==> src/rtl/sp_ram_pkg.sv <==
// Shared constants and helpers for the single-port RAM arbiter and its grant logic.
package sp_ram_pkg;

  localparam logic RDWEN_WRITE = 1'b1;
  localparam logic RDWEN_READ  = 1'b0;

  // Index width for a requester id; never narrower than one bit.
  function automatic int clog2(input int n);
    int r;
    r = 0;
    while ((1 << r) < n) r = r + 1;
    return (r < 1) ? 1 : r;
  endfunction

endpackage

==> src/rtl/rr_arbiter.sv <==
// Rotate-priority round-robin grant with a registered last-granted pointer.
module rr_arbiter
  import sp_ram_pkg::*;
#(
  parameter int NUM_REQ = 2,
  parameter int IDW     = clog2(NUM_REQ)
) (
  input  logic               clk_i,
  input  logic               rst_ni,
  input  logic [NUM_REQ-1:0] req_i,
  output logic [NUM_REQ-1:0] gnt_o,
  output logic [IDW-1:0]     gnt_id_o,
  output logic               gnt_vld_o
);

  logic [IDW-1:0]     last_q, last_d;
  logic [IDW-1:0]     idx;
  logic [NUM_REQ-1:0] req_g;

  // Requests are masked while reset is held so nothing is granted during reset.
  assign req_g = req_i & {NUM_REQ{rst_ni}};

  always_comb begin
    gnt_o     = '0;
    gnt_id_o  = '0;
    gnt_vld_o = 1'b0;
    idx       = '0;
    for (int k = 1; k <= NUM_REQ; k++) begin
      idx = IDW'((int'(last_q) + k) % NUM_REQ);
      if (!gnt_vld_o && req_g[idx]) begin
        gnt_vld_o  = 1'b1;
        gnt_id_o   = idx;
        gnt_o[idx] = 1'b1;
      end
    end
  end

  assign last_d = gnt_vld_o ? gnt_id_o : last_q;

  always_ff @(posedge clk_i or negedge rst_ni) begin
    if (!rst_ni) last_q <= IDW'(NUM_REQ - 1);
    else         last_q <= last_d;
  end

endmodule

==> src/rtl/sp_ram_arbiter.sv <==
// Shares one single-port RAM between NUM_REQ requesters; reads answer one cycle after grant.
module sp_ram_arbiter
  import sp_ram_pkg::*;
#(
  parameter int NUM_REQ    = 2,
  parameter int ADDR_WIDTH = 1,
  parameter int DATA_WIDTH = 1
) (
  input  logic                          clk_i,
  input  logic                          rst_ni,
  input  logic [NUM_REQ-1:0]            req_valid_i,
  output logic [NUM_REQ-1:0]            req_ready_o,
  input  logic [NUM_REQ-1:0]            req_we_i,
  input  logic [NUM_REQ*ADDR_WIDTH-1:0] req_addr_i,
  input  logic [NUM_REQ*DATA_WIDTH-1:0] req_wdata_i,
  input  logic [NUM_REQ*DATA_WIDTH-1:0] req_bw_i,
  output logic [NUM_REQ-1:0]            rsp_valid_o,
  output logic [DATA_WIDTH-1:0]         rsp_data_o,
  output logic [ADDR_WIDTH-1:0]         ram_a_o,
  output logic [DATA_WIDTH-1:0]         ram_di_o,
  output logic [DATA_WIDTH-1:0]         ram_bw_o,
  output logic                          ram_ce_o,
  output logic                          ram_rdwen_o,
  input  logic [DATA_WIDTH-1:0]         ram_do_i
);

  localparam int IDW = clog2(NUM_REQ);

  logic [NUM_REQ-1:0] gnt;
  logic [IDW-1:0]     gnt_id;
  logic               gnt_vld;
  logic               we_sel;

  logic               pend_v_q, pend_v_d;
  logic [IDW-1:0]     pend_id_q, pend_id_d;

  rr_arbiter #(.NUM_REQ(NUM_REQ), .IDW(IDW)) u_arb (
    .clk_i     (clk_i),
    .rst_ni    (rst_ni),
    .req_i     (req_valid_i),
    .gnt_o     (gnt),
    .gnt_id_o  (gnt_id),
    .gnt_vld_o (gnt_vld)
  );

  assign req_ready_o = gnt;
  assign ram_ce_o    = gnt_vld;

  // One-hot AND-OR mux; all RAM fields stay zero when nobody is granted.
  always_comb begin
    ram_a_o  = '0;
    ram_di_o = '0;
    ram_bw_o = '0;
    we_sel   = 1'b0;
    for (int i = 0; i < NUM_REQ; i++) begin
      if (gnt[i]) begin
        ram_a_o  = req_addr_i[i*ADDR_WIDTH +: ADDR_WIDTH];
        ram_di_o = req_wdata_i[i*DATA_WIDTH +: DATA_WIDTH];
        ram_bw_o = req_bw_i[i*DATA_WIDTH +: DATA_WIDTH];
        we_sel   = req_we_i[i];
      end
    end
  end

  assign ram_rdwen_o = we_sel ? RDWEN_WRITE : RDWEN_READ;

  assign pend_v_d  = gnt_vld && !we_sel;
  assign pend_id_d = pend_v_d ? gnt_id : pend_id_q;

  always_ff @(posedge clk_i or negedge rst_ni) begin
    if (!rst_ni) begin
      pend_v_q  <= 1'b0;
      pend_id_q <= '0;
    end else begin
      pend_v_q  <= pend_v_d;
      pend_id_q <= pend_id_d;
    end
  end

  always_comb begin
    rsp_valid_o = '0;
    for (int i = 0; i < NUM_REQ; i++)
      rsp_valid_o[i] = pend_v_q && (pend_id_q == IDW'(i));
  end

  // RAM output is already registered, so read data passes straight through.
  assign rsp_data_o = ram_do_i;

endmodule

==> config.mk <==
export PLATFORM = ihp-sg13g2
export DESIGN_NAME = sp_ram_arbiter
export DESIGN_NICKNAME = d
export VERILOG_FILES = /design/src/rtl/sp_ram_pkg.sv /design/src/rtl/rr_arbiter.sv /design/src/rtl/sp_ram_arbiter.sv
export SDC_FILE = /design/constraint.sdc
export NUM_CORES = 1
export LEC_CHECK = 0
export CORE_AREA = 18 18 81 84
export DETAILED_ROUTE_END_ITERATION = 10
export DIE_AREA = 0 0 99 102
export DONT_BUFFER_PORTS = 1
export PLACE_DENSITY = 0.32
export SLEW_MARGIN = 20
export SYNTH_ARGS = -nofsm -noshare
export SYNTH_HDL_FRONTEND = slang
export SYNTH_SLANG_ARGS = --single-unit
==> constraint.sdc <==
create_clock -name clk_i -period 0.95 [get_ports clk_i]
set_input_delay 0.0475 -clock clk_i [delete_from_list [all_inputs] [get_ports clk_i]]
set_output_delay 0.0475 -clock clk_i [all_outputs]
set_load 0.05 [all_outputs]
# --- After elaboration in Yosys (flattened, before gate mapping) ---
# Index checks and enable logic that the tools add are counted.
totals:
  register_bits: 3
  input_bits: 13
  out_inout_bits: 10
op_classes:
  add_sub_neg: 2
  magnitude_cmp: 4
  n_mux: 23
  n_bitwise: 3
  reduce_logical: 8
ops:
  columns: ["operator", "n"]
  rows:
  - ["2-to-1 mux 1 bit", 19]
  - ["logical AND 1 bit", 6]
  - ["less-than comparator 1 x 2 -> 1 bit, second input constant", 2]
  - ["2-to-1 mux 2 bit", 2]
  - ["adder 1 bit, second input constant", 2]
  - ["bitwise AND 2 bit", 1]
  - ["demux 1 bit (select 1 bit)", 2]
  - [">= comparator 1 bit, second input constant", 2]
  - ["zero test 1 bit", 2]
  - ["bitwise OR 2 bit", 1]
  - ["NOT 1 bit", 1]

# --- Longest topological paths before layout ---
# Gate-level depths: netlist of the first run.
logic_depth:
  word_depth: 12
  mapped_depth: 4
  mapped_depth_nobuf: 3

# --- Modules after synthesis ---
# From an unflattened synthesis of the first run, not the netlist that was laid out.
hier_totals:
  hier_cells: 28
  hier_area_um2: 377.3
modules_own_cells:
  columns: ["mod", "n_inst", "cells_per_inst", "area_each_um2", "seq_area_each_um2"]
  rows:
  - ["sp_ram_arbiter", 1, 17, 239.4, 98.0]
  - ["rr_arbiter", 1, 11, 137.9, 49.0]

# --- Worst setup path after synthesis of the first run ---
# No wires, ideal clock.
synth_path:
  path_kind: "reg-to-output"
  startpoint: "register u_arb.last_q"
  endpoint: "output port ram_a_o"
  t_arrival_ns: 0.885
  setup_slack_ns: 0.018
  path_stages_with_launch: 4
  path_buffers: 0
  path_cell_list: "dfrbpq_1 -> nand2b_1 -> nand3_1 -> o21ai_1"
synth_between:
  elab_chain_len: 10
synth_lines:
  columns: ["item", "line", "rtl"]
  rows:
  - ["from (decl)", "rr_arbiter.sv:16", "logic [IDW-1:0] last_q, last_d;"]
  - ["from (signal assigned)", "rr_arbiter.sv:41", "if (!rst_ni) last_q <= IDW'(NUM_REQ - 1);"]
  - ["from (signal assigned)", "rr_arbiter.sv:42", "else last_q <= last_d;"]
  - ["adder 1 bit", "rr_arbiter.sv:29", "idx = IDW'((int'(last_q) + k) % NUM_REQ);"]
  - ["less-than comparator 1 x 2 -> 1 bit (not written as such) / >= comparator 1 bit (equally long branches)", "rr_arbiter.sv:33", "gnt_o[idx] = 1'b1;"]
  - ["logical AND 1 bit (not written as such)", "rr_arbiter.sv:33", null]
  - ["2-to-1 mux 1 bit (not written as such)", "rr_arbiter.sv:33", null]
  - ["demux 1 bit (select 1 bit)", "rr_arbiter.sv:33", null]
  - ["2-to-1 mux 2 bit", "rr_arbiter.sv:30", "if (!gnt_vld_o && req_g[idx]) begin"]
  - ["bitwise OR 2 bit (no source line)", null, null]
  - ["2-to-1 mux 2 bit (*)", "rr_arbiter.sv:30", null]
  - ["2-to-1 mux 1 bit", "sp_ram_arbiter.sv:56", "if (gnt[i]) begin"]
  - ["2-to-1 mux 1 bit (*)", "sp_ram_arbiter.sv:56", null]
  - ["to (decl)", "sp_ram_arbiter.sv:19", "output logic [ADDR_WIDTH-1:0] ram_a_o,"]
# Every way passes the cells marked *; elsewhere a longest branch is shown, timed or not. The select of a mux whose other input is x is not followed.

# --- Worst setup path after layout of the first run ---
layout_path:
  startpoint: "register u_arb.last_q"
  endpoint: "output port ram_di_o"
layout_between:
  elab_chain_len: 10
layout_lines:
  columns: ["item", "line", "rtl"]
  rows:
  - ["adder 1 bit", "rr_arbiter.sv:29", null]
  - ["less-than comparator 1 x 2 -> 1 bit (not written as such) / >= comparator 1 bit (equally long branches)", "rr_arbiter.sv:33", null]
  - ["logical AND 1 bit (not written as such)", "rr_arbiter.sv:33", null]
  - ["2-to-1 mux 1 bit (not written as such)", "rr_arbiter.sv:33", null]
  - ["demux 1 bit (select 1 bit)", "rr_arbiter.sv:33", null]
  - ["2-to-1 mux 2 bit", "rr_arbiter.sv:30", null]
  - ["bitwise OR 2 bit (no source line)", null, null]
  - ["2-to-1 mux 2 bit (*)", "rr_arbiter.sv:30", null]
  - ["2-to-1 mux 1 bit", "sp_ram_arbiter.sv:56", null]
  - ["2-to-1 mux 1 bit (*)", "sp_ram_arbiter.sv:56", null]
  - ["to (decl)", "sp_ram_arbiter.sv:20", "output logic [DATA_WIDTH-1:0] ram_di_o,"]
# Marks and branches as above.

==> impl_metrics.toml, run 1 <==
[outcome]
status = "finished with violations"
failed_checks = "negative hold slack"

[critical_path]
timing.rr.end = "pend_id_q"
cp.arrival_ns = 0.84
start_kind = "flip-flop"
r2r_start = "u_arb.last_q"
cp.required_ns = 0.90
worstSetupPathType = "reg2out"
worst-r2r-cell-count = 4
worst-path-max-fanout = 6
rrSetupSlack_ns = 0.23
critPathLaunch = "u_arb.last_q"
cp-end-kind = "output port"

[place]
gp_congestion = 0.508
dp_hpwl_mm = 1.10
dp_cells = 41
io_buffers = 0
placed_cell_area_um2 = 477

[detailed_routing]
vias = 271
routedWlPerCell_um = 29.5
via_per_inst = 5.77
totalWireLength_mm = 1.39
dr.pass1.iters = 2
ant_nets = 0
drt-initial-drc-count = 18
drc = 0

[clocking]
clock_latency_ns = 0.14
cts_made_buffers = 3
h-tree-depth = 1
clk_pin_slew_ns = 0.03
cts_tree = "done"
clkSinkCount = 3
clk_path_buf_depth = 2
cts-root-buf = "buf_2"

[die]
chipHeight_um = 102
die-area_um2 = 10100
pin_count = 23
num_rows = 17
well_tap_count = 0
coreArea_um2 = 4010
fp.dieW_um = 99
initial_core_util_pct = 10.8

[sta]
setup_viol = 0
fanout_violations = 0
finClkSkew_ns = 0.00555
max-slew-margin-rel_pct = 91.2
rsz0062_at_grt = "yes"
finalHoldViolCount = 1
final_max_slew_viol_count = 0
worstMarginPinSlew_ns = 0.221
fin_crit_sh_pct = 93.4
hold_ws_ns = -0.00230
min_period_ns = 0.887
max_freq_mhz = 1130

[hold_path]
hp-start = "rst_ni"
min_path_type = "in2reg"
holdPathEnd = "pend_v_q"
holdPathStages = 2

[synthesis]
syn-num-nets = 49
ys_types = 15
ys_seq_area_share_pct = 34.0
yosys_warnings = 1
syn_avg_cell_area_um2 = 12.0
syn-cell-area_um2 = 432
syn_inst = 36
synth.ff_latch_count = 3

[layout]
final_layout_size_suffix_gt1_share_pct = 21.3
antenna_cells = 0
stdcell_area_um2 = 553
final_common_cell = "inv_1"
final_cell_count_no_fill = 47
final_util_pct = 13.8
synthToLayoutAreaGrowth_pct = 28.2
final_cell_mix = "inv_1, buf_2, o21ai_1"
nNetsFinal = 61

[global_route]
antenna_found_initial = 0
grt_max_degree = 13
grt_first_pass_wirelength_mm = 2.12
grt.overflow.total = 0
grt_pass1_vias = 297
grt.total_usage_pct = 2.11

[power_and_ir_drop]
ir_drop_v = 0.00161
powerDensity_nw_per_um2 = 735
p_leak_nw = 216

[flow_run]
max-cap-violations = 0
==> worst max-delay path, cell delays in order, from the launching register on <==
cell	delay (ns)
dfrbpq_2	0.19
nand2b_1	0.08
nand3_1	0.07
buf_4	0.10
o21ai_1	0.10
buf_4	0.15
==> Yosys cell counts, drive strengths merged <==
library cell | n | area [um2]
a221oi | 1 | 14.5
and3 | 2 | 25.4
inv | 8 | 43.5
a21oi | 1 | 9.07
nor2b | 2 | 18.1
nand2b | 1 | 9.07
a21o | 1 | 12.7
nand4 | 4 | 43.5
o21ai | 5 | 45.4
and2 | 1 | 9.07
nand3 | 2 | 18.1
buf | 2 | 14.5
dfrbpq | 3 | 147
nor2 | 1 | 7.26
nand2 | 2 | 14.5
==> what timing repair did <==
action / CTS / global route
endpoints found under the hold margin: 0 / 3
pin swaps: 1 / 0
setup buffers: 1 / 0
resized for setup: 0 / 3
endpoints found under the setup margin: 4 / 5
hold buffers: 0 / 1
==> final cells by class <==
cell class | instances | area [um2]
multi-input cells | 23 | 227
fillers | 308 | 3460
clock inverters | 1 | 5.44
flip-flops and latches | 3 | 149
repair buffers | 9 | 102
clock buffers | 3 | 27.2
inverters | 8 | 43.5
==> worst max path at each step <==
stage / slack, ns / to / cells past startpoint
after floorplan: 0.02 / ram_a_o / 3
after global placement: 0.1 / ram_rdwen_o / 4
after detailed placement: 0.08 / ram_di_o / 4
after CTS: 0.05 / ram_di_o / 5
after global routing: -0.003 / req_ready_o[0] / 3
final: 0.06 / ram_di_o / 5
==> power by group <==
part           switching (mW)  internal, mW
clock network          0.0416        0.0647
registers             0.00673         0.191
logic                  0.0685        0.0342
total                   0.117         0.290
==> through the flow <==
| step | TNS [ns] | setup slack (ns) | total power, mW |
|---|---|---|---|
| floorplan | 0 | 0.0176 | 0.276 |
| global placement | 0 | 0.0993 | 0.292 |
| detailed placement | 0 | 0.0798 | 0.292 |
| CTS | 0 | 0.0488 | 0.403 |
| global route | -0.00336 | -0.00336 | 0.433 |
| finish | 0 | 0.0631 | 0.407 |
==> state kept, by name, indices dropped and copies added (netlist names) <==
signal,flops
pend_id_q,1
u_arb.last_q,1
pend_v_q,1
==> cells by family (layout without fill, tap and decap cells) <==
kind of cell / Yosys count / count (layout) / share of synthesized area [%]
AND/OR/NAND/NOR: 15 / 15 / 33.6
buffers and inverters: 10 / 21 / 13.4
flip-flops: 3 / 3 / 34.0
AO/OA/AOI/OAI: 8 / 8 / 18.9
==> metal layers <==
layer   wire (um)  GRT usage [%]  part of all wire, %
Metal4          0              0                    0
Metal3        742           3.83                   54
Metal2        643           4.65                   46
Metal5          0              0                    0
(Power assumes the default switching activity.)
==> run 2: changes to the inputs <==
--- a/config.mk
+++ b/config.mk
@@ -9,7 +9,9 @@
 export DETAILED_ROUTE_END_ITERATION = 10
 export DIE_AREA = 0 0 99 102
 export DONT_BUFFER_PORTS = 1
+export HOLD_SLACK_MARGIN = 0.03
 export PLACE_DENSITY = 0.32
+export SKIP_CTS_REPAIR_TIMING = 1
 export SLEW_MARGIN = 20
 export SYNTH_ARGS = -nofsm -noshare
 export SYNTH_HDL_FRONTEND = slang
==> run 2 against run 1 <==
Fmax up 0.98%. Non-clock buffer count unchanged. Clock skew barely moved. Critical path type unchanged. Global-route usage about the same. The flow now finishes without violations. Critical endpoint unchanged. Design area did not move. Via count fell by 0.37%. Die area did not move.
==> impl_metrics.toml, run 2 (synthesis results as in run 1) <==
[critical_path]
worst-path-max-fanout = 6
cp.required_ns = 0.90
worstSetupPathType = "reg2out"
crit_top_cell = "buf_4"
cp.arrival_ns = 0.83
cp_slowest_cell = "dfrbpq_2"
crit_path_max_incr_delay_ns = 0.19
cp-end-kind = "output port"
worstPathCellList = "nand2b_1 > nand3_1 > buf_4 > o21ai_1 > buf_4"
start_kind = "flip-flop"

[die]
chipHeight_um = 102
fp.dieW_um = 99
num_rows = 17
die-area_um2 = 10100
coreArea_um2 = 4010
initial_core_util_pct = 10.8
pin_count = 23
well_tap_count = 0

[sta]
setup_viol = 0
worstMarginPinSlew_ns = 0.221
fin_crit_sh_pct = 92.4
fanout_violations = 0
rsz0062_at_grt = "yes"
max_freq_mhz = 1140
setup_slack_ns = 0.0717
finClkSkew_ns = 0.00552
final_max_slew_viol_count = 0
min_period_ns = 0.878
max-slew-margin-rel_pct = 91.2
finalHoldViolCount = 0
fin_setup_tns_ns = 0

[clocking]
clkSinkCount = 3
clk_pin_slew_ns = 0.03
cts_made_buffers = 3
cts_tree = "done"
cts-root-buf = "buf_2"
clock_latency_ns = 0.14
clk_path_buf_depth = 2
h-tree-depth = 1

[layout]
final_common_cell = "inv_1"
final-seq-area_um2 = 149
fill_cells = 311
reg.largest.list = "pend_id_q (1), pend_v_q (1), u_arb.last_q (1)"
final_util_pct = 13.8
antenna_cells = 0
final_layout_size_suffix_gt1_share_pct = 21.3
multi_input_area_um2 = 227
nNetsFinal = 61
synthToLayoutAreaGrowth_pct = 28.2
final_cell_mix = "inv_1, buf_2, o21ai_1"

[outcome]
status = "completed"

[detailed_routing]
drt-initial-drc-count = 25
via_per_inst = 5.74
metal3_length_um = 758
routedWlPerCell_um = 29.3
ant_nets = 0
top_layer = "Metal3"
vias = 270
dr.pass1.iters = 3
totalWireLength_mm = 1.38
route.layer.metal2.wl_um = 620
drc = 0
route.metal4.wl_um = 0

[place]
io_buffers = 0
dp_hpwl_mm = 1.10
dp_slack_ns = 0.0798
gp_congestion = 0.508

[power_and_ir_drop]
powerDensity_nw_per_um2 = 734
p_total_mw = 0.406
p_leak_nw = 215
ir_drop_v = 0.00161

[flow_run]
max-cap-violations = 0

[hold_path]
min_path_type = "in2reg"

[global_route]
grt_pass1_vias = 299
grt_first_pass_wirelength_mm = 2.11
grt_max_degree = 13
grt.total_usage_pct = 2.10
antenna_found_initial = 0
grt.overflow.total = 0
run 2: cell counts in the layout (fill, tap and decap cells not counted):
Identical to the previous run, type by type.
run 2: metrics by stage:
step / cells / hold slack (ns) / instance area, um2
final: 47 / 0.0370 / 553
after CTS: 45 / 0.00286 / 510
after detailed placement: 41 / 0.0952 / 477
after global placement: 41 / 0.0952 / 477
after floorplan: 36 / 0.127 / 432
after global routing: 47 / 0.0593 / 553
run 2: routing by layer:
layer	track usage, %	up-vias
Metal2	4.61	126
Metal1	-	144
Metal3	3.83	0
Metal5	0	-
Metal4	0	0
run 2: area by class of cell:
type                       instances  area share (%)
sequential                         3            26.9
multi-input combinational         23            41.0
timing repair buffer               9            18.4
clock buffer                       3            4.92
inverter                           8            7.87
clock inverter                     1           0.984
run 2: final timing paths:
kind,startpoint,end,slack (ns),depth (start not counted)
worst max register to register,u_arb.last_q,pend_id_q,0.24,4
worst min register to register,u_arb.last_q,u_arb.last_q,0.32,1
min in group asynchronous,rst_ni,u_arb.last_q,0.46,1
worst min-delay path,req_valid_i[1],pend_v_q,0.04,2
worst max-delay path,u_arb.last_q,ram_di_o,0.07,5
max in group asynchronous,rst_ni,pend_v_q,0.46,1
run 2: critical path: cells and delay by family (launching register included):
| family | cells | cell delay (ns) |
|---|---|---|
| compound gates | 1 | 0.10 |
| buf+inv | 2 | 0.25 |
| flops | 1 | 0.19 |
| simple gates | 2 | 0.15 |
run 2: power by group:
part | switching, mW | internal [mW]
Combinational | 0.0685 | 0.0342
Sequential | 0.00653 | 0.191
Clock | 0.0413 | 0.0647
==> run 3: changes to the inputs <==
--- a/config.mk
+++ b/config.mk
@@ -11,6 +11,7 @@
 export DONT_BUFFER_PORTS = 1
 export HOLD_SLACK_MARGIN = 0.03
 export PLACE_DENSITY = 0.32
+export SETUP_SLACK_MARGIN = 0.3
 export SKIP_CTS_REPAIR_TIMING = 1
 export SLEW_MARGIN = 20
 export SYNTH_ARGS = -nofsm -noshare
==> run 3 against run 2 <==
Power up 10%. Utilization is 4.0 points higher. Fmax down 1.3%. Combinational power is 42% higher. First-iteration DRC count up 8.0%. Routed wire length increased by 10%. Sequential power hardly changed. Critical endpoint unchanged. Largest power group unchanged. Highest routed layer unchanged.
==> impl_metrics.toml, run 3 (synthesis results as in run 1) <==
[sta]
setup_slack_ns = 0.0603
final_max_slew_viol_count = 0
max_freq_mhz = 1120
finClkSkew_ns = 0.00177
max-slew-margin-rel_pct = 91.3
finalHoldViolCount = 0
worstMarginPinSlew_ns = 0.217
fin_crit_sh_pct = 93.7
min_period_ns = 0.890
rsz0062_at_grt = "yes"
fanout_violations = 0
setup_viol = 0

[global_route]
antenna_found_initial = 0
gr-usage-metal3_pct = 3.94
grt_pass1_vias = 306
metal2_usage_pct = 4.51
grt.overflow.total = 0
grt.busiest_layer = "Metal2"
grt_first_pass_wirelength_mm = 2.11
metal4_usage_pct = 0
grt.total_usage_pct = 2.11
grt_max_degree = 13

[die]
chipHeight_um = 102
well_tap_count = 0
pin_count = 23
fp.dieW_um = 99
num_rows = 17
die-area_um2 = 10100
coreArea_um2 = 4010
initial_core_util_pct = 10.8

[outcome]
status = "completed"

[detailed_routing]
metal3_length_um = 782
via_per_inst = 5.31
routedWlPerCell_um = 28.2
drc = 0
vias = 287
route.layer.metal2.wl_um = 740
ant_nets = 0
totalWireLength_mm = 1.52
route.metal4.wl_um = 0
drt-initial-drc-count = 27
dr.pass1.iters = 3

[layout]
synthToLayoutAreaGrowth_pct = 65.5
final_util_pct = 17.8
final_common_cell = "inv_1"
final_cell_mix = "inv_1, buf_8, buf_1"
reg.largest.list = "pend_id_q (1), pend_v_q (1), u_arb.last_q (1)"
nNetsFinal = 68
final_layout_size_suffix_gt1_share_pct = 33.3
fill_cells = 306
stdcell_area_um2 = 715
antenna_cells = 0

[critical_path]
worst-path-stages = 5
critPathLaunch = "u_arb.last_q"
cp-end-kind = "output port"
cp_slowest_cell = "dfrbpq_2"
crit_family = "buffers and inverters"
cp.required_ns = 0.90
crit_path_max_incr_delay_ns = 0.19
worst-path-max-fanout = 6
worstSetupPathType = "reg2out"
start_kind = "flip-flop"
worst-path-buf-inv = 2
worstPathCellList = "nand2b_1 > nand3_1 > buf_4 > o21ai_1 > buf_8"
critPathCapture = "ram_di_o"
rrSetupSlack_ns = 0.18
timing.rr.end = "u_arb.last_q"
r2r_start = "u_arb.last_q"
cp.arrival_ns = 0.84
worst-r2r-cell-count = 5

[place]
io_buffers = 0
placed_cell_area_um2 = 535
dp_slack_ns = 0.0672
gp_congestion = 0.510
dp_hpwl_mm = 1.15

[clocking]
clkSinkCount = 3
clk_path_buf_depth = 2
cts-root-buf = "buf_2"
clk_pin_slew_ns = 0.03
cts_tree = "done"
clock_latency_ns = 0.14
cts_made_buffers = 3
h-tree-depth = 1

[power_and_ir_drop]
powerDensity_nw_per_um2 = 626
p_leak_nw = 208
p_total_mw = 0.448
ir_drop_v = 0.00163

[flow_run]
max-cap-violations = 0

[hold_path]
min_path_type = "in2reg"
==> run 3: changes by cell type in the layout (fill, tap and decap cells not counted), sizes merged <==
cell,change
buf,+6
dlygate4sd3,+1
==> run 3: how the worst min path moves through the flow <==
stage / endpoint / slack [ns] / from / cells after the start
floorplan: pend_v_q / 0.13 / rst_ni / 2
global placement: rsp_data_o / 0.1 / ram_do_i / 0
detailed placement: rsp_data_o / 0.1 / ram_do_i / 0
CTS: pend_v_q / -0.006 / rst_ni / 2
global route: pend_v_q / 0.06 / req_we_i[0] / 3
finish: pend_v_q / 0.07 / req_we_i[0] / 3
==> run 3: layout make-up <==
cell class	instances	area, um2	share of cell area (%)
flip-flops and latches	3	149	20.8
repair buffers	16	247	34.5
clock inverters	1	5.44	0.761
inverters	8	45.4	6.35
multi-input cells	23	241	33.8
clock buffers	3	27.2	3.81
==> run 3: metal layers <==
layer | up-vias | share of wire (%)
Metal1 | 158 | -
Metal2 | 129 | 49
Metal3 | 0 | 51
Metal4 | 0 | 0
Metal5 | - | 0
==> run 3: power breakdown <==
| part | internal (mW) | total (mW) | switching [mW] |
|---|---|---|---|
| Clock | 0.0646 | 0.105 | 0.0401 |
| Combinational | 0.0675 | 0.146 | 0.0783 |
| Sequential | 0.191 | 0.197 | 0.00619 |
==> run 3: worst min-delay path: stages <==
cell	delay, ns
nor2b_1	0.04
nand2_2	0.05
a21oi_2	0.04
==> run 3: stage by stage <==
stage / cells / hold slack [ns] / TNS [ns]
after floorplan: 36 / 0.127 / 0
after global placement: 41 / 0.0990 / 0
after detailed placement: 41 / 0.0990 / 0
after CTS: 45 / -0.00580 / -0.368
after global routing: 54 / 0.0619 / -0.0752
final: 54 / 0.0698 / 0
